Note: the PDK is modified. The flow below ran on ASAP7 with modified .lib files, in which the cells' delays, pin capacitances and power were randomly rescaled. The results are therefore not those of the original ASAP7. The other PDK files (.lef, .gds, wire RC) are unchanged.

## config.mk

```make
export PLATFORM = asap7
export DESIGN_NAME = byte_enable_memory
export DESIGN_NICKNAME = d
export VERILOG_FILES = /design/src/rtl/byte_enable_memory_pkg.sv /design/src/rtl/byte_enable_memory_mem_clear_seq.sv /design/src/rtl/byte_enable_memory.sv
export SDC_FILE = /design/constraint.sdc
export NUM_CORES = 2
export LEC_CHECK = 0
export BC_NLDM_LIB_FILES = /design/modified/asap7sc7p5t_AO_RVT_FF_nldm_211120.lib /design/modified/asap7sc7p5t_INVBUF_RVT_FF_nldm_220122.lib /design/modified/asap7sc7p5t_OA_RVT_FF_nldm_211120.lib /design/modified/asap7sc7p5t_SIMPLE_RVT_FF_nldm_211120.lib /design/modified/asap7sc7p5t_SEQ_RVT_FF_nldm_220123.lib
export BUFFER_PORTS_ARGS = -buffer_cell BUFx4_ASAP7_75t_R
export CORE_AREA = 1 1 107.3 107.5
export CORNER = BC
export DETAILED_ROUTE_END_ITERATION = 16
export DIE_AREA = 0 0 108.3 108.5
export GPL_ROUTABILITY_DRIVEN = 0
export HOLD_SLACK_MARGIN = 2.0
export PLACE_DENSITY_LB_ADDON = 0.08
export REMOVE_ABC_BUFFERS = 1
export SLEW_MARGIN = 20
export SYNTH_ARGS = -nofsm -noshare
export SYNTH_HDL_FRONTEND = slang
export SYNTH_HIERARCHICAL = 1
export SYNTH_MINIMUM_KEEP_SIZE = 0
export SYNTH_SLANG_ARGS = --single-unit
```

## constraint.sdc

```tcl
# times in ps, capacitances in fF
create_clock -name clk -period 450 [get_ports clk]
set_input_delay 90 -clock clk [delete_from_list [all_inputs] [get_ports clk]]
set_output_delay 90 -clock clk [all_outputs]
set_load 0.5 [all_outputs]
```

## src/rtl/byte_enable_memory_pkg.sv

```systemverilog
// Shared types and defaults for the byte-enable data memory and its clear sequencer.
package byte_enable_memory_pkg;

    typedef enum logic {
        ST_CLEAR = 1'b0,
        ST_IDLE  = 1'b1
    } state_t;

    localparam int unsigned DEF_DW    = 16;
    localparam int unsigned DEF_AW    = 8;
    localparam int unsigned DEF_DEPTH = 256;

    // Clear counter width; a single-word memory still needs one bit.
    function automatic int unsigned cnt_width(input int unsigned depth);
        return (depth > 1) ? $clog2(depth) : 1;
    endfunction

endpackage

```

## src/rtl/byte_enable_memory_mem_clear_seq.sv

```systemverilog
// Clear sequencer: walks word addresses 0..DEPTH-1, one per cycle, while busy.
module mem_clear_seq
    import byte_enable_memory_pkg::*;
#(
    parameter int unsigned DEPTH = DEF_DEPTH,
    parameter int unsigned CW    = cnt_width(DEPTH)
) (
    input  logic          start,
    input  logic          clk,
    input  logic          rst,
    output logic          busy,
    output logic [CW-1:0] addr,
    output logic          done
);

    localparam logic [CW-1:0] LAST = CW'(DEPTH - 1);

    assign done = busy && (addr == LAST);

    // Comes out of reset busy so the array is always cleared before first use.
    always_ff @(posedge clk or negedge rst) begin
        if (!rst) begin
            busy <= 1'b1;
            addr <= '0;
        end else if (start) begin
            busy <= 1'b1;
            addr <= '0;
        end else if (busy) begin
            if (done) begin
                busy <= 1'b0;
                addr <= '0;
            end else begin
                addr <= addr + 1'b1;
            end
        end
    end

endmodule

```

## src/rtl/byte_enable_memory.sv

```systemverilog
// Single-port data memory with per-byte write enables, registered read and a hardware clear sequence.
module byte_enable_memory
    import byte_enable_memory_pkg::*;
#(
    parameter int unsigned DW    = DEF_DW,
    parameter int unsigned AW    = DEF_AW,
    parameter int unsigned DEPTH = DEF_DEPTH
) (
    input  logic                clk,
    input  logic                rst,
    input  logic                req,
    input  logic                we,
    input  logic [DW/8-1:0]     be,
    input  logic [AW-1:0]       addr,
    input  logic [DW-1:0]       wdata,
    input  logic                clr,
    output logic                ready,
    output logic                rvalid,
    output logic [DW-1:0]       rdata,
    output logic                err
);

    localparam int unsigned BEW = DW / 8;
    localparam int unsigned CW  = cnt_width(DEPTH);
    localparam logic [AW:0] DEPTH_W = (AW + 1)'(DEPTH);

    state_t          state_q, state_d;
    logic            start;
    logic            busy;
    logic            done;
    logic [CW-1:0]   clr_addr;
    logic            acc;
    logic            in_range;
    logic [CW-1:0]   idx;
    logic [DW-1:0]   mem [DEPTH];

    mem_clear_seq #(
        .DEPTH (DEPTH),
        .CW    (CW)
    ) u_clear_seq (
        .start (start),
        .clk   (clk),
        .rst   (rst),
        .busy  (busy),
        .addr  (clr_addr),
        .done  (done)
    );

    assign ready    = (state_q == ST_IDLE);
    assign acc      = req && ready;
    assign in_range = ({1'b0, addr} < DEPTH_W);
    assign idx      = addr[CW-1:0];

    always_ff @(posedge clk or negedge rst) begin
        if (!rst) state_q <= ST_CLEAR;
        else      state_q <= state_d;
    end

    always_comb begin
        state_d = state_q;
        start   = 1'b0;
        case (state_q)
            ST_CLEAR: if (done) state_d = ST_IDLE;
            ST_IDLE: begin
                if (clr) begin
                    state_d = ST_CLEAR;
                    start   = 1'b1;
                end
            end
            default: state_d = ST_CLEAR;
        endcase
    end

    // The sequencer owns the write port while busy; accepts cannot occur then.
    always_ff @(posedge clk) begin
        if (busy) begin
            mem[clr_addr] <= '0;
        end else if (acc && we && in_range) begin
            for (int unsigned i = 0; i < BEW; i++) begin
                if (be[i]) mem[idx][8*i +: 8] <= wdata[8*i +: 8];
            end
        end
    end

    always_ff @(posedge clk or negedge rst) begin
        if (!rst) begin
            rvalid <= 1'b0;
            rdata  <= '0;
            err    <= 1'b0;
        end else begin
            rvalid <= acc && !we;
            err    <= acc && !in_range;
            if (acc && !we) rdata <= in_range ? mem[idx] : '0;
        end
    end

endmodule
```

## asap7_excerpts/config.mk

```make
# Some lines of asap7/config.mk
# The design's config.mk overrides what is set with ?=.
export DONT_USE_CELLS          = *x1p*_ASAP7* *xp*_ASAP7*
export DONT_USE_CELLS          += SDF* ICG*
export IO_PLACER_H             ?= M4
export IO_PLACER_V             ?= M5
export PLACE_DENSITY ?= 0.60
export MIN_ROUTING_LAYER       ?= M2
export MIN_CLK_ROUTING_LAYER   ?= M4
export MAX_ROUTING_LAYER       ?= M7
```

## asap7_excerpts/tech.lef

```lef
# Some lines of asap7/lef/asap7_tech_1x_201209.lef
LAYER M1
  TYPE ROUTING ;
  DIRECTION VERTICAL ;
  PITCH 0.036 ;
  WIDTH 0.018 ;
END M1
LAYER M2
  TYPE ROUTING ;
  DIRECTION HORIZONTAL ;
  WIDTH 0.018 ;
  PITCH 0.045 0.036 ;
END M2
LAYER M3
  TYPE ROUTING ;
  DIRECTION VERTICAL ;
  PITCH 0.036 ;
  WIDTH 0.018 ;
END M3
LAYER M4
  TYPE ROUTING ;
  DIRECTION HORIZONTAL ;
  PITCH 0.048 ;
  WIDTH 0.024 ;
END M4
LAYER M5
  TYPE ROUTING ;
  DIRECTION VERTICAL ;
  PITCH 0.048 ;
  WIDTH 0.024 ;
END M5
LAYER M6
  TYPE ROUTING ;
  DIRECTION HORIZONTAL ;
  PITCH 0.064 ;
  WIDTH 0.032 ;
END M6
LAYER M7
  TYPE ROUTING ;
  DIRECTION VERTICAL ;
  PITCH 0.064 ;
  WIDTH 0.032 ;
  TYPE ROUTING ;
  DIRECTION VERTICAL ;
END M7
# Some lines of asap7/lef/asap7sc7p5t_28_R_1x_220121a.lef
SITE asap7sc7p5t
  CLASS CORE ;
  SIZE 0.054 BY 0.270 ;
END asap7sc7p5t
```

## asap7_excerpts/setRC.tcl

```tcl
# Some lines of asap7/setRC.tcl
# Resistance in kohm and capacitance in fF, per um of wire. Final timing uses extracted values instead.
set_layer_rc -layer M2 -resistance 4.62311E-02 -capacitance 1.84542E-01
set_layer_rc -layer M3 -resistance 3.63251E-02 -capacitance 1.53955E-01
set_layer_rc -layer M4 -resistance 2.03083E-02 -capacitance 1.89434E-01
set_layer_rc -layer M5 -resistance 1.93005E-02 -capacitance 1.71593E-01
set_layer_rc -layer M6 -resistance 1.18619E-02 -capacitance 1.76146E-01
set_layer_rc -layer M7 -resistance 1.25311E-02 -capacitance 1.47030E-01
set_wire_rc -signal -resistance 3.23151E-02 -capacitance 1.73323E-01
set_wire_rc -clock -resistance 5.13971E-02 -capacitance 1.44549E-01
```

## asap7_excerpts/modified/cells.lib

```liberty
/* Modified .lib (not the original ASAP7 values) */
/* Excerpt of the modified library that the flow read. It holds, for a selection of cell families,
   the type with the most total area after synthesis. Some cells of the worst setup path after
   layout are included. Some of that path's arcs have their delay table, with only the index points
   near the path's slews and loads. Where several tables fit an arc's edges, the slowest sets its
   delay; tables that set no delay on this path are left out. Further tables are examples, with
   their first few index points only. All files have the units and conditions of the first. Other
   cells, attributes and tables are omitted. */
/* /design/modified/asap7sc7p5t_AO_RVT_FF_nldm_211120.lib (modified) */
library (asap7sc7p5t_AO_RVT_FF_nldm_211120) {
  delay_model : table_lookup;
  capacitive_load_unit (1,ff);
  leakage_power_unit : "1pW";
  time_unit : "1ps";
  voltage_unit : "1V";
  input_threshold_pct_fall : 50;
  input_threshold_pct_rise : 50;
  nom_voltage : 0.77;
  output_threshold_pct_fall : 50;
  output_threshold_pct_rise : 50;
  slew_lower_threshold_pct_fall : 10;
  slew_lower_threshold_pct_rise : 10;
  slew_upper_threshold_pct_fall : 90;
  slew_upper_threshold_pct_rise : 90;
  lu_table_template (delay_template_7x7_x1) {
    variable_1 : input_net_transition;
    variable_2 : total_output_net_capacitance;
  }
  power_lut_template (power_template_7x7_x1) {
    variable_1 : input_transition_time;
    variable_2 : total_output_net_capacitance;
  }
  cell (AO21x1_ASAP7_75t_R) {
    area : 0.08748;
    leakage_power () {
      value : 31.1657;
    }
    pin (Y) {
      direction : output;
      function : "(A1 * A2) + (B)";
      internal_power () {
        related_pin : "B";
        when : "(!A1 * !A2)";
        rise_power (power_template_7x7_x1) {
          index_1 ("5, 10, 20");
          index_2 ("0.72, 1.44");
          values ( \
            "0.144493, 0.151291", \
            "0.137555, 0.143149", \
            "0.133493, 0.138563" \
          );
        }
      }
    }
    pin (A1) {
      direction : input;
      capacitance : 0.78741;
    }
    pin (A2) {
      direction : input;
      capacitance : 0.8054;
    }
    pin (B) {
      direction : input;
      capacitance : 0.805768;
    }
  }
  cell (AO21x2_ASAP7_75t_R) {
    area : 0.10206;
    pin (Y) {
      direction : output;
      function : "(A1 * A2) + (B)";
      timing () {
        related_pin : "B";
        timing_sense : positive_unate;
        timing_type : combinational;
        when : "(!A1 * A2)";
        cell_fall (delay_template_7x7_x1) {
          index_1 ("10, 20, 40");
          index_2 ("5.76, 11.52, 23.04");
          values ( \
            "25.9234, 33.1678, 46.769", \
            "28.1465, 35.3374, 48.9402", \
            "32.0717, 39.3803, 53.0092" \
          );
        }
      }
    }
    pin (A1) {
      direction : input;
      capacitance : 0.786936;
    }
    pin (A2) {
      direction : input;
      capacitance : 0.807159;
    }
    pin (B) {
      direction : input;
      capacitance : 0.80748;
    }
  }
}
/* /design/modified/asap7sc7p5t_INVBUF_RVT_FF_nldm_220122.lib (modified) */
library (asap7sc7p5t_INVBUF_RVT_FF_nldm_211120) {
  lu_table_template (delay_template_7x7_x1) {
    variable_1 : input_net_transition;
    variable_2 : total_output_net_capacitance;
  }
  cell (BUFx12f_ASAP7_75t_R) {
    area : 0.26244;
    pin (Y) {
      direction : output;
      function : "A";
      timing () {
        related_pin : "A";
        timing_sense : positive_unate;
        timing_type : combinational;
        cell_rise (delay_template_7x7_x1) {
          index_1 ("40, 80");
          index_2 ("5.76, 11.52");
          values ( \
            "31.2769, 34.3868", \
            "38.4406, 41.7161" \
          );
        }
      }
    }
    pin (A) {
      direction : input;
      capacitance : 2.73184;
    }
  }
  cell (BUFx2_ASAP7_75t_R) {
    area : 0.0729;
    leakage_power () {
      value : 33.9217;
    }
    pin (Y) {
      direction : output;
      function : "A";
    }
    pin (A) {
      direction : input;
      capacitance : 0.605894;
    }
  }
  cell (INVx1_ASAP7_75t_R) {
    area : 0.04374;
    leakage_power () {
      value : 24.4622;
    }
    pin (Y) {
      direction : output;
      function : "!A";
    }
    pin (A) {
      direction : input;
      capacitance : 0.622182;
    }
  }
  cell (INVx2_ASAP7_75t_R) {
    area : 0.05832;
    pin (Y) {
      direction : output;
      function : "!A";
      timing () {
        related_pin : "A";
        timing_sense : negative_unate;
        timing_type : combinational;
        cell_fall (delay_template_7x7_x1) {
          index_1 ("20, 40, 80");
          index_2 ("5.76, 11.52");
          values ( \
            "15.7076, 23.3214", \
            "20.3978, 29.9528", \
            "26.1843, 39.2453" \
          );
        }
      }
    }
    pin (A) {
      direction : input;
      capacitance : 1.20161;
    }
  }
}
/* /design/modified/asap7sc7p5t_OA_RVT_FF_nldm_211120.lib (modified) */
library (asap7sc7p5t_OA_RVT_FF_nldm_211120) {
  lu_table_template (delay_template_7x7_x1) {
    variable_1 : input_net_transition;
    variable_2 : total_output_net_capacitance;
  }
  cell (OA211x2_ASAP7_75t_R) {
    area : 0.11664;
    leakage_power () {
      value : 41.7506;
    }
    pin (Y) {
      direction : output;
      function : "(A1 * B * C) + (A2 * B * C)";
      timing () {
        related_pin : "A1";
        timing_sense : positive_unate;
        timing_type : combinational;
        cell_rise (delay_template_7x7_x1) {
          index_1 ("5, 10");
          index_2 ("1.44, 2.88");
          values ( \
            "18.7782, 21.5762", \
            "20.1553, 22.8605" \
          );
        }
      }
    }
    pin (A1) {
      direction : input;
      capacitance : 0.562813;
    }
    pin (A2) {
      direction : input;
      capacitance : 0.593236;
    }
    pin (B) {
      direction : input;
      capacitance : 0.454498;
    }
    pin (C) {
      direction : input;
      capacitance : 0.465151;
    }
  }
}
/* /design/modified/asap7sc7p5t_SIMPLE_RVT_FF_nldm_211120.lib (modified) */
library (asap7sc7p5t_SIMPLE_RVT_FF_nldm_250407) {
  lu_table_template (delay_template_7x7) {
    variable_1 : input_net_transition;
    variable_2 : total_output_net_capacitance;
  }
  power_lut_template (power_template_7x7) {
    variable_1 : input_transition_time;
    variable_2 : total_output_net_capacitance;
  }
  cell (AND2x2_ASAP7_75t_R) {
    area : 0.08748;
    cell_leakage_power : 39.2975;
    leakage_power () {
      value : 39.2975;
    }
    pin (Y) {
      direction : output;
      function : "(A * B)";
    }
    pin (A) {
      direction : input;
      capacitance : 0.576838;
    }
    pin (B) {
      direction : input;
      capacitance : 0.588551;
    }
  }
  cell (AND3x1_ASAP7_75t_R) {
    area : 0.08748;
    pin (Y) {
      direction : output;
      function : "(A * B * C)";
      timing () {
        related_pin : "C";
        timing_sense : positive_unate;
        timing_type : combinational;
        cell_fall (delay_template_7x7) {
          index_1 ("5, 10");
          index_2 ("0.72, 1.44, 2.88");
          values ( \
            "19.0739, 22.3364, 28.2325", \
            "21.8815, 25.1397, 31.0481" \
          );
        }
      }
    }
    pin (A) {
      direction : input;
      capacitance : 0.666388;
    }
    pin (B) {
      direction : input;
      capacitance : 0.624696;
    }
    pin (C) {
      direction : input;
      capacitance : 0.658325;
    }
  }
  cell (NAND2x1_ASAP7_75t_R) {
    area : 0.08748;
    cell_leakage_power : 32.8603;
    leakage_power () {
      value : 32.8603;
    }
    pin (Y) {
      direction : output;
      function : "(!A) + (!B)";
    }
    pin (A) {
      direction : input;
      capacitance : 1.12214;
    }
    pin (B) {
      direction : input;
      capacitance : 1.12377;
    }
  }
  cell (NAND2x2_ASAP7_75t_R) {
    area : 0.1458;
    pin (Y) {
      direction : output;
      function : "(!A) + (!B)";
      timing () {
        related_pin : "B";
        timing_sense : negative_unate;
        timing_type : combinational;
        cell_rise (delay_template_7x7) {
          index_1 ("20, 40");
          index_2 ("2.88, 5.76, 11.52, 23.04");
          values ( \
            "19.5768, 26.3012, 38.0973, 61.3282", \
            "25.8255, 34.6519, 48.4778, 71.8213" \
          );
        }
      }
    }
    pin (A) {
      direction : input;
      capacitance : 2.18305;
    }
    pin (B) {
      direction : input;
      capacitance : 2.31063;
    }
  }
  cell (NOR2x1_ASAP7_75t_R) {
    area : 0.08748;
    cell_leakage_power : 34.8634;
    leakage_power () {
      value : 34.8634;
    }
    pin (Y) {
      direction : output;
      function : "(!A * !B)";
      internal_power () {
        related_pin : "B";
        rise_power (power_template_7x7) {
          index_1 ("5, 10, 20");
          index_2 ("0.72, 1.44, 2.88");
          values ( \
            "0.576949, 0.590283, 0.601006", \
            "0.562125, 0.573182, 0.587754", \
            "0.559505, 0.565116, 0.574409" \
          );
        }
      }
    }
    pin (A) {
      direction : input;
      capacitance : 1.08944;
    }
    pin (B) {
      direction : input;
      capacitance : 1.10419;
    }
  }
  cell (NOR2x2_ASAP7_75t_R) {
    area : 0.1458;
    pin (Y) {
      direction : output;
      function : "(!A * !B)";
      timing () {
        related_pin : "B";
        timing_sense : negative_unate;
        timing_type : combinational;
        cell_fall (delay_template_7x7) {
          index_1 ("5, 10");
          index_2 ("2.88, 5.76, 11.52");
          values ( \
            "14.3369, 20.8182, 33.4395", \
            "17.0873, 23.6439, 36.3537" \
          );
        }
      }
    }
    pin (A) {
      direction : input;
      capacitance : 2.10831;
    }
    pin (B) {
      direction : input;
      capacitance : 2.22658;
    }
  }
  cell (OR2x2_ASAP7_75t_R) {
    area : 0.08748;
    cell_leakage_power : 63.0114;
    leakage_power () {
      value : 63.0114;
    }
    pin (Y) {
      direction : output;
      function : "(A) + (B)";
    }
    pin (A) {
      direction : input;
      capacitance : 0.608566;
    }
    pin (B) {
      direction : input;
      capacitance : 0.606365;
    }
  }
  cell (OR5x2_ASAP7_75t_R) {
    area : 0.13122;
    pin (Y) {
      direction : output;
      function : "(A) + (B) + (C) + (D) + (E)";
      timing () {
        related_pin : "B";
        timing_sense : positive_unate;
        timing_type : combinational;
        cell_fall (delay_template_7x7) {
          index_1 ("10, 20, 40");
          index_2 ("2.88, 5.76, 11.52");
          values ( \
            "56.3696, 64.5533, 77.7661", \
            "59.3256, 67.5123, 80.7135", \
            "65.6264, 73.7856, 87.0121" \
          );
        }
      }
    }
    pin (A) {
      direction : input;
      capacitance : 0.601299;
    }
    pin (B) {
      direction : input;
      capacitance : 0.553896;
    }
    pin (C) {
      direction : input;
      capacitance : 0.551787;
    }
    pin (D) {
      direction : input;
      capacitance : 0.551656;
    }
    pin (E) {
      direction : input;
      capacitance : 0.596147;
    }
  }
  cell (TIEHIx1_ASAP7_75t_R) {
    area : 0.04374;
    cell_leakage_power : 0.371884;
    leakage_power () {
      value : 0.371884;
    }
    pin (H) {
      direction : output;
      function : "1";
    }
  }
  cell (XNOR2x2_ASAP7_75t_R) {
    area : 0.16038;
    cell_leakage_power : 114.23;
    leakage_power () {
      value : 114.23;
    }
    pin (Y) {
      direction : output;
      function : "(A * B) + (!A * !B)";
      timing () {
        related_pin : "A";
        timing_sense : non_unate;
        timing_type : combinational;
        cell_rise (delay_template_7x7) {
          index_1 ("5, 10");
          index_2 ("1.44, 2.88, 5.76");
          values ( \
            "29.6515, 32.8939, 38.7151", \
            "31.3037, 34.5538, 40.3692" \
          );
        }
      }
    }
    pin (A) {
      direction : input;
      capacitance : 1.19046;
    }
    pin (B) {
      direction : input;
      capacitance : 1.11577;
    }
  }
}
/* /design/modified/asap7sc7p5t_SEQ_RVT_FF_nldm_220123.lib (modified) */
library (asap7sc7p5t_SEQ_RVT_FF_nldm_220123) {
  lu_table_template (delay_template_7x7) {
    variable_1 : input_net_transition;
    variable_2 : total_output_net_capacitance;
  }
  power_lut_template (passive_power_template_7x1) {
    variable_1 : input_transition_time;
  }
  cell (DFFASRHQNx1_ASAP7_75t_R) {
    area : 0.37908;
    pin (QN) {
      direction : output;
      function : "IQN";
      timing () {
        related_pin : "CLK";
        timing_sense : non_unate;
        timing_type : rising_edge;
        cell_rise (delay_template_7x7) {
          index_1 ("10, 20, 40");
          index_2 ("0.72, 1.44, 2.88");
          values ( \
            "50.3813, 55.0213, 62.6618", \
            "53.9285, 58.5691, 66.2088", \
            "59.0906, 63.713, 71.3549" \
          );
        }
      }
    }
    pin (CLK) {
      direction : input;
      capacitance : 0.447805;
    }
    pin (D) {
      direction : input;
      capacitance : 0.554852;
    }
    pin (RESETN) {
      direction : input;
      capacitance : 0.714589;
    }
    pin (SETN) {
      direction : input;
      capacitance : 1.03637;
    }
    ff (IQN,IQNN) {
      clear : "!SETN";
      clocked_on : "CLK";
      next_state : "!D";
      preset : "!RESETN";
    }
  }
  cell (DFFHQNx1_ASAP7_75t_R) {
    area : 0.2916;
    leakage_power () {
      value : 87.4048;
    }
    pin (QN) {
      direction : output;
      function : "IQN";
    }
    pin (CLK) {
      direction : input;
      capacitance : 0.464589;
      internal_power () {
        when : "(!D * !QN)";
        fall_power (passive_power_template_7x1) {
          index_1 ("5, 10, 20");
          values ( \
            "0.744537, 0.738527, 0.733178" \
          );
        }
      }
    }
    pin (D) {
      direction : input;
      capacitance : 0.553001;
    }
    ff (IQN,IQNN) {
      clocked_on : "CLK";
      next_state : "!D";
    }
  }
}
```

The following results are with the modified .lib, not the original.
# Yosys cells after proc, flatten, opt, wreduce, memory -nomap -nowiden
# Memories as Yosys holds them, arrays and structs flattened. A register that Yosys moved wholly into a read port is not among the register bits.
# Index checks and enable logic that the tools add are counted.
[totals]
ramBits = 4096
n_memories = 1
regBits = 11
rom_bits = 0
out_inout_bits = 19
latch_bits = 0
[op_classes]
addsub = 1
order_cmp = 0
n_eq_ne = 1
n_mux = 24
multipliers = 0
n_reduce_logical = 8
div = 0
bitwise = 1
n_shift = 0
[mem_list]
columns = ["name", "depth", "word_bits", "read_ports", "rd_clocked_by_memory_dff", "wr", "line_no", "source"]
rows = [
  ["mem", 256, 16, 1, 1, 1, "byte_enable_memory.sv:35", "logic [DW-1:0] mem [DEPTH];"],
]
[ops]
columns = ["operator", "count"]
rows = [
  ["2-to-1 mux 8 bit", 4],
  ["2-to-1 mux 1 bit", 17],
  ["2-to-1 mux 16 bit", 1],
  ["OR reduction 16 bit", 1],
  ["adder 8 x 1 -> 8 bit, second input constant", 1],
  ["equality test 8 bit, second input constant", 1],
  ["logical AND 1 bit", 4],
  ["zero test 1 bit", 2],
  ["2-to-1 mux 2 bit", 1],
  ["case mux 1 bit (2 select lines)", 1],
  ["nonzero test 2 bit", 1],
  ["inverter 1 bit", 1],
]

# Logic depth before layout (Yosys ltp)
[depth]
ltp_word = 7
mapped_depth = 14
depth_no_buf = 9

# Modules after synthesis
# The synthesis kept the hierarchy.
[by_module_without_submodules]
columns = ["mod", "cells_each", "area_each_um2", "seq_area_each_um2", "n_inst"]
rows = [
  ["byte_enable_memory", 21250, 2810.907, 1201.217, 1],
  ["mem_clear_seq", 47, 6.896, 3.412, 1],
]

# Least setup slack after synthesis
# No wires, ideal clock.
[synth_path]
kind = "register -> register"
from = "register u_clear_seq.busy"
to = "memory mem[119][6] in the netlist's numbering"
stages_incl_launch_ff = 15
t_required_ps = 430.3
slack_ps = -66.0
arrival_ps = 496.2
path_cell_list = "DFFASRHQNx1 > BUFx3 > INVx1 > OR5x1 > BUFx6f > BUFx12f > NOR2x1 > OR2x2 > NAND2x1 > BUFx4f > OR2x2 > BUFx3 > BUFx3 > NAND2x1 > OA21x2"
[synth_via]
elab_chain_cells = 4
[synth_rtl]
columns = ["item", "line_no", "source"]
rows = [
  ["start, declared", "byte_enable_memory_mem_clear_seq.sv:11", "output logic busy,"],
  ["start signal, assigned", "byte_enable_memory_mem_clear_seq.sv:23", "busy <= 1'b1;"],
  ["start signal, assigned", "byte_enable_memory_mem_clear_seq.sv:26", "busy <= 1'b1;"],
  ["start signal, assigned", "byte_enable_memory_mem_clear_seq.sv:30", "busy <= 1'b0;"],
  ["2-to-1 mux 1 bit", "byte_enable_memory.sv:76", "if (busy) begin"],
  ["2-to-1 mux 1 bit (implied by the code)", "byte_enable_memory.sv:80", "if (be[i]) mem[idx][8*i +: 8] <= wdata[8*i +: 8];"],
  ["OR reduction 16 bit (no source line)", "-", ""],
  ["2-to-1 mux 16 bit (no source line), or another cell as far along", "-", ""],
  ["end, declared", "byte_enable_memory.sv:35", ""],
]
# Several ways; a longest one is shown, not always the timed one.

# Final worst setup path
[layout_path]
from = "register u_clear_seq.busy"
to = "memory mem[102][15] in the netlist's numbering"
# Same word-level chain as after synthesis.

# The excerpt's cells in the synthesized netlist
[synth_cells_by_type]
columns = ["lib_cell", "count", "total_area_um2"]
rows = [
  ["DFFHQNx1", 4096, 1194.394],
  ["AO21x1", 3850, 336.798],
  ["NOR2x1", 3339, 292.096],
  ["NAND2x1", 1967, 172.073],
  ["OA211x2", 1172, 136.702],
  ["BUFx2", 1305, 95.134],
  ["OR2x2", 829, 72.521],
  ["NOR2x2", 411, 59.924],
  ["AND2x2", 443, 38.754],
  ["INVx1", 776, 33.942],
  ["DFFASRHQNx1", 27, 10.235],
  ["AO21x2", 62, 6.328],
  ["AND3x1", 63, 5.511],
  ["BUFx12f", 19, 4.986],
  ["NAND2x2", 14, 2.041],
  ["XNOR2x2", 2, 0.321],
  ["TIEHIx1", 2, 0.087],
  ["other types (30)", 2920, 355.956],
  ["total", 21297, 2817.804],
]

# Worst setup path after layout, arc by arc
# With extracted wires. A load is pins plus wire; the timer also models wire resistance, so a delay can differ from the table's value at that load.
[layout_launch]
kind = "register -> register"
launch_clk_at_ps = 230.2
[layout_arcs]
columns = ["lib_cell", "pins", "edge_in_out", "input_wire_delay_ps", "in_slew_ps", "fanout", "load_cap_fF", "cell_delay_ps", "out_arrival_ps"]
rows = [
  ["DFFASRHQNx1", "CLK -> QN", "rise -> rise", 0.0, 23.7, 2, 2.10, 63.0, 293.2],
  ["INVx2", "A -> Y", "rise -> fall", 0.1, 29.8, 3, 7.60, 19.1, 312.4],
  ["OR5x2", "B -> Y", "fall -> fall", 4.6, 33.0, 2, 6.98, 72.8, 389.8],
  ["BUFx6f", "A -> Y", "fall -> fall", 4.0, 45.9, 6, 7.72, 39.6, 433.4],
  ["BUFx6f", "A -> Y", "fall -> fall", 0.9, 19.1, 3, 2.32, 25.8, 460.1],
  ["AND3x1", "C -> Y", "fall -> fall", 0.1, 9.2, 1, 1.06, 22.9, 483.2],
  ["AO21x2", "B -> Y", "fall -> fall", 0.1, 13.9, 4, 10.01, 30.8, 514.1],
  ["NAND2x2", "B -> Y", "fall -> rise", 2.8, 32.7, 3, 7.08, 33.4, 550.3],
  ["BUFx6f", "A -> Y", "rise -> rise", 3.0, 50.3, 1, 10.15, 35.5, 588.7],
  ["BUFx12f", "A -> Y", "rise -> rise", 10.4, 41.5, 5, 6.98, 31.7, 630.8],
  ["BUFx6f", "A -> Y", "rise -> rise", 1.9, 15.7, 1, 2.27, 22.5, 655.3],
  ["NOR2x2", "B -> Y", "rise -> fall", 0.2, 9.5, 2, 3.12, 17.2, 672.7],
  ["BUFx6f", "A -> Y", "fall -> fall", 0.1, 49.3, 8, 20.07, 46.8, 719.6],
  ["NOR2x2", "B -> Y", "fall -> rise", 7.8, 45.6, 1, 0.89, 19.8, 747.2],
  ["AO21x1", "B -> Y", "rise -> rise", 0.1, 25.3, 1, 0.62, 14.4, 761.7],
]
[layout_path_end]
arrival_ps = 761.7
t_required_ps = 658.9
slack_ps = -102.8

The following results are with the modified .lib, not the original.
==> run summary <==
Status - finished with violations
Failing checks - negative setup slack
CTS clk-pin slew, worst paths - 24 ps
Design Area, Final - 3140 sq um
First-pass GRT wire length - 131000 um
Max Slew Vio Count - 0
CTS root buf - BUFx24
Worst setup margin - -103 ps
Final ANT Viol Nets - 0
Die W - 108 um
Routed WL - 98200 um
Clk_skew - 19.5 ps
Endpoints failing setup - 4107
Area grow syn2layout - 11.6%
Via density - 8.30
Post-synth top area cell - DFFHQNx1
Inserted Diodes - 0
Slew margin rel. - 23.0%
Wire length on M4 - 4240 um
Crit path max fanout - 8
CP endpoint kind - register
Sink Count - 4123
Placed cell areas - 2960 sq um
Maximum clock rate - 1810 MHz
Share of layout cells above drive strength 1 - 32.6%
Die Area - 11800 sq um
Fillcell total - 49800
Vias - 197000
Vias in the first global route - 166000
# IOs - 50
Routed wire per std cell - 4.14 um
DP Wirelength - 68300 um
CTS buffer count - 238
Top cells by area, synth - DFFHQNx1 42%, AO21x1 12%, NOR2x1 10%
PwrDens - 13500 nW/um^2
Final worst hold slack - 58.5 ps
Final min period - 553 ps
WS Path Type - register to register
Row count - 394
Largest net degree at the start of global routing - 59
Synth warn - 33
All-Layer GR Usage - 9.57%
Final #Nets - 22000
Chip height - 109 um
Number of DRC markers in iteration 0 - 4319
CTS H-tree lvls - 4
Hold/Removal Path Class - register to register
Peak supply drop - 6.58 mV
Clock latency at the later pin of the worst-skew pair - 241 ps
Routed length on M2 - 45100 um
Detailed Routing Iterations Pass 1 - 5
RSZ-0062 raised after global routing - yes
Setup TNS - -284666 ps
Post-synth cell types - 47
Fin crit share - 123%
Final hold vios - 0
Initial core utilization - 24.9%
Static leakage - 1.13 uW
Synthesized instance count - 21300
Post-Syn Area - 2820 sq um
Syn Area/Cell - 0.132 sq um
Worst Path Arrival - 762 ps
CP startpoint kind - register
Slew @ Worst Pin - 246 ps
M3 routed WL - 47700 um
Post-synthesis register bit count - 4123
Clk buf depth - 5
DRC - 0
Async set-or-reset flop fraction in the synthesized netlist - 0.655%
CTS tree - built
Worst Path Required - 659 ps
# port buffers - 48
Seq/Total Area, Yosys - 42.8%
Share of the synthesized area in the top cell type - 42.4%
Worst R2R Setup Slack - -103 ps
Most used DFF post-synth - DFFHQNx1
Global route total overflow - 0
Max-cap violations - 0
Core Area - 11300 sq um
-- synth_stat cells, drive strengths merged (118+ instances only) --
cell / instances
OA21: 781
OR2: 829
AOI211: 395
INV: 776
AND2: 443
NOR2: 3750
NAND2: 1981
OR4: 197
AO21: 3912
OA211: 1172
BUF: 1993
OA33: 118
DFFHQN: 4096
OAI21: 310
-- cells in the final DEF, fill, tap and decap left out, drive strengths merged, types with 2 or more instances in the layout --
cell	instances
AND2	443
AND3	64
AND4	2
AO21	3912
AO22	11
AO221	110
AO222	5
AO32	46
AO33	115
AOI21	9
AOI211	395
AOI221	2
BUF	2748
CKINVDC	9
DFFASRHQN	27
DFFHQN	4096
INV	837
NAND2	1981
NOR2	3750
OA21	781
OA211	1172
OA221	54
OA33	118
OAI21	310
OR2	841
OR3	86
OR4	197
OR5	3
TIEHI	27
XNOR2	3
-- logic make-up after synthesis --
group           Yosys count  share of synthesized area, %
simple gates           7356                          23.8
buf+inv                2769                          7.23
compound gates         7042                          26.2
xor+xnor                  4                        0.0233
flops                  4123                          42.8
other cells               3                       0.00466
-- what timing repair did --
item                       in CTS  in global routing
setup endpoints to repair    4114               4115
setup buffers                  23                 38
hold buffers                  127                  0
resized for setup             407                186
hold endpoints to repair     4119                  0
pin swaps                      17                 31
cloned                         51                 21
-- path summary, 6_finish.rpt --
path / start / to / depth (start not counted)
worst max-delay path: u_clear_seq/busy / mem[102][15] / 14
worst min-delay path: mem[175][5] / mem[175][5] / 2
worst max register to register: u_clear_seq/busy / mem[102][15] / 14
worst min register to register: mem[175][5] / mem[175][5] / 2
max in group asynchronous: rst / ready / 10
min in group asynchronous: rst / u_clear_seq/busy / 9
-- through the flow --
step	std cells	utilization, %	setup WS [ps]	power, uW
finish	23700	27.8	-103	42400
CTS	23700	27.7	-110	42700
detailed placement	23100	26.2	-192	25400
global placement	23100	26.2	-195	25400
global route	23700	27.8	-123	43500
floorplan	19300	-	-4018	23700
-- per-layer routing --
metal	GRT usage, %	part of all wire (%)	vias to the layer above
M7	0	0	-
M6	0	0	0
M5	0.861	1.2	0
M4	1.40	4.3	560
M3	19.7	49	6256
M2	24.2	46	117000
M1	-	-	73000
-- state kept, by name (all words and copies together), names as in the netlist --
signal            cells
mem                4096
rdata                16
ready                 1
u_clear_seq/addr      8
u_clear_seq/busy      1
rvalid                1
-- critical path: stages (launching register included) --
cell         delay [ps]
DFFASRHQNx1          63
INVx2                19
OR5x2                73
BUFx6f               40
BUFx6f               26
AND3x1               23
AO21x2               31
NAND2x2              33
BUFx6f               35
BUFx12f              32
BUFx6f               23
NOR2x2               17
BUFx6f               47
NOR2x2               20
AO21x1               14
-- where the power goes --
part | leakage, uW | switching, uW | internal (uW)
Sequential | 0.304 | 972 | 16400
Combinational | 0.777 | 3480 | 3940
Clock | 0.0536 | 5280 | 12300
-- layout make-up --
class / count / area (sq um) / area share, %
repair buffers: 2390 / 287 / 9.13
well taps: 1580 / 46.1 / 1.47
flip-flops and latches: 4123 / 1200 / 38.3
clock inverters: 70 / 8.33 / 0.265
inverters: 776 / 34.1 / 1.09
tie cells: 28 / 1.22 / 0.0390
clock buffers: 358 / 125 / 3.97
multi-input cells: 14400 / 1440 / 45.7
Power figures use the tool's default switching activity.
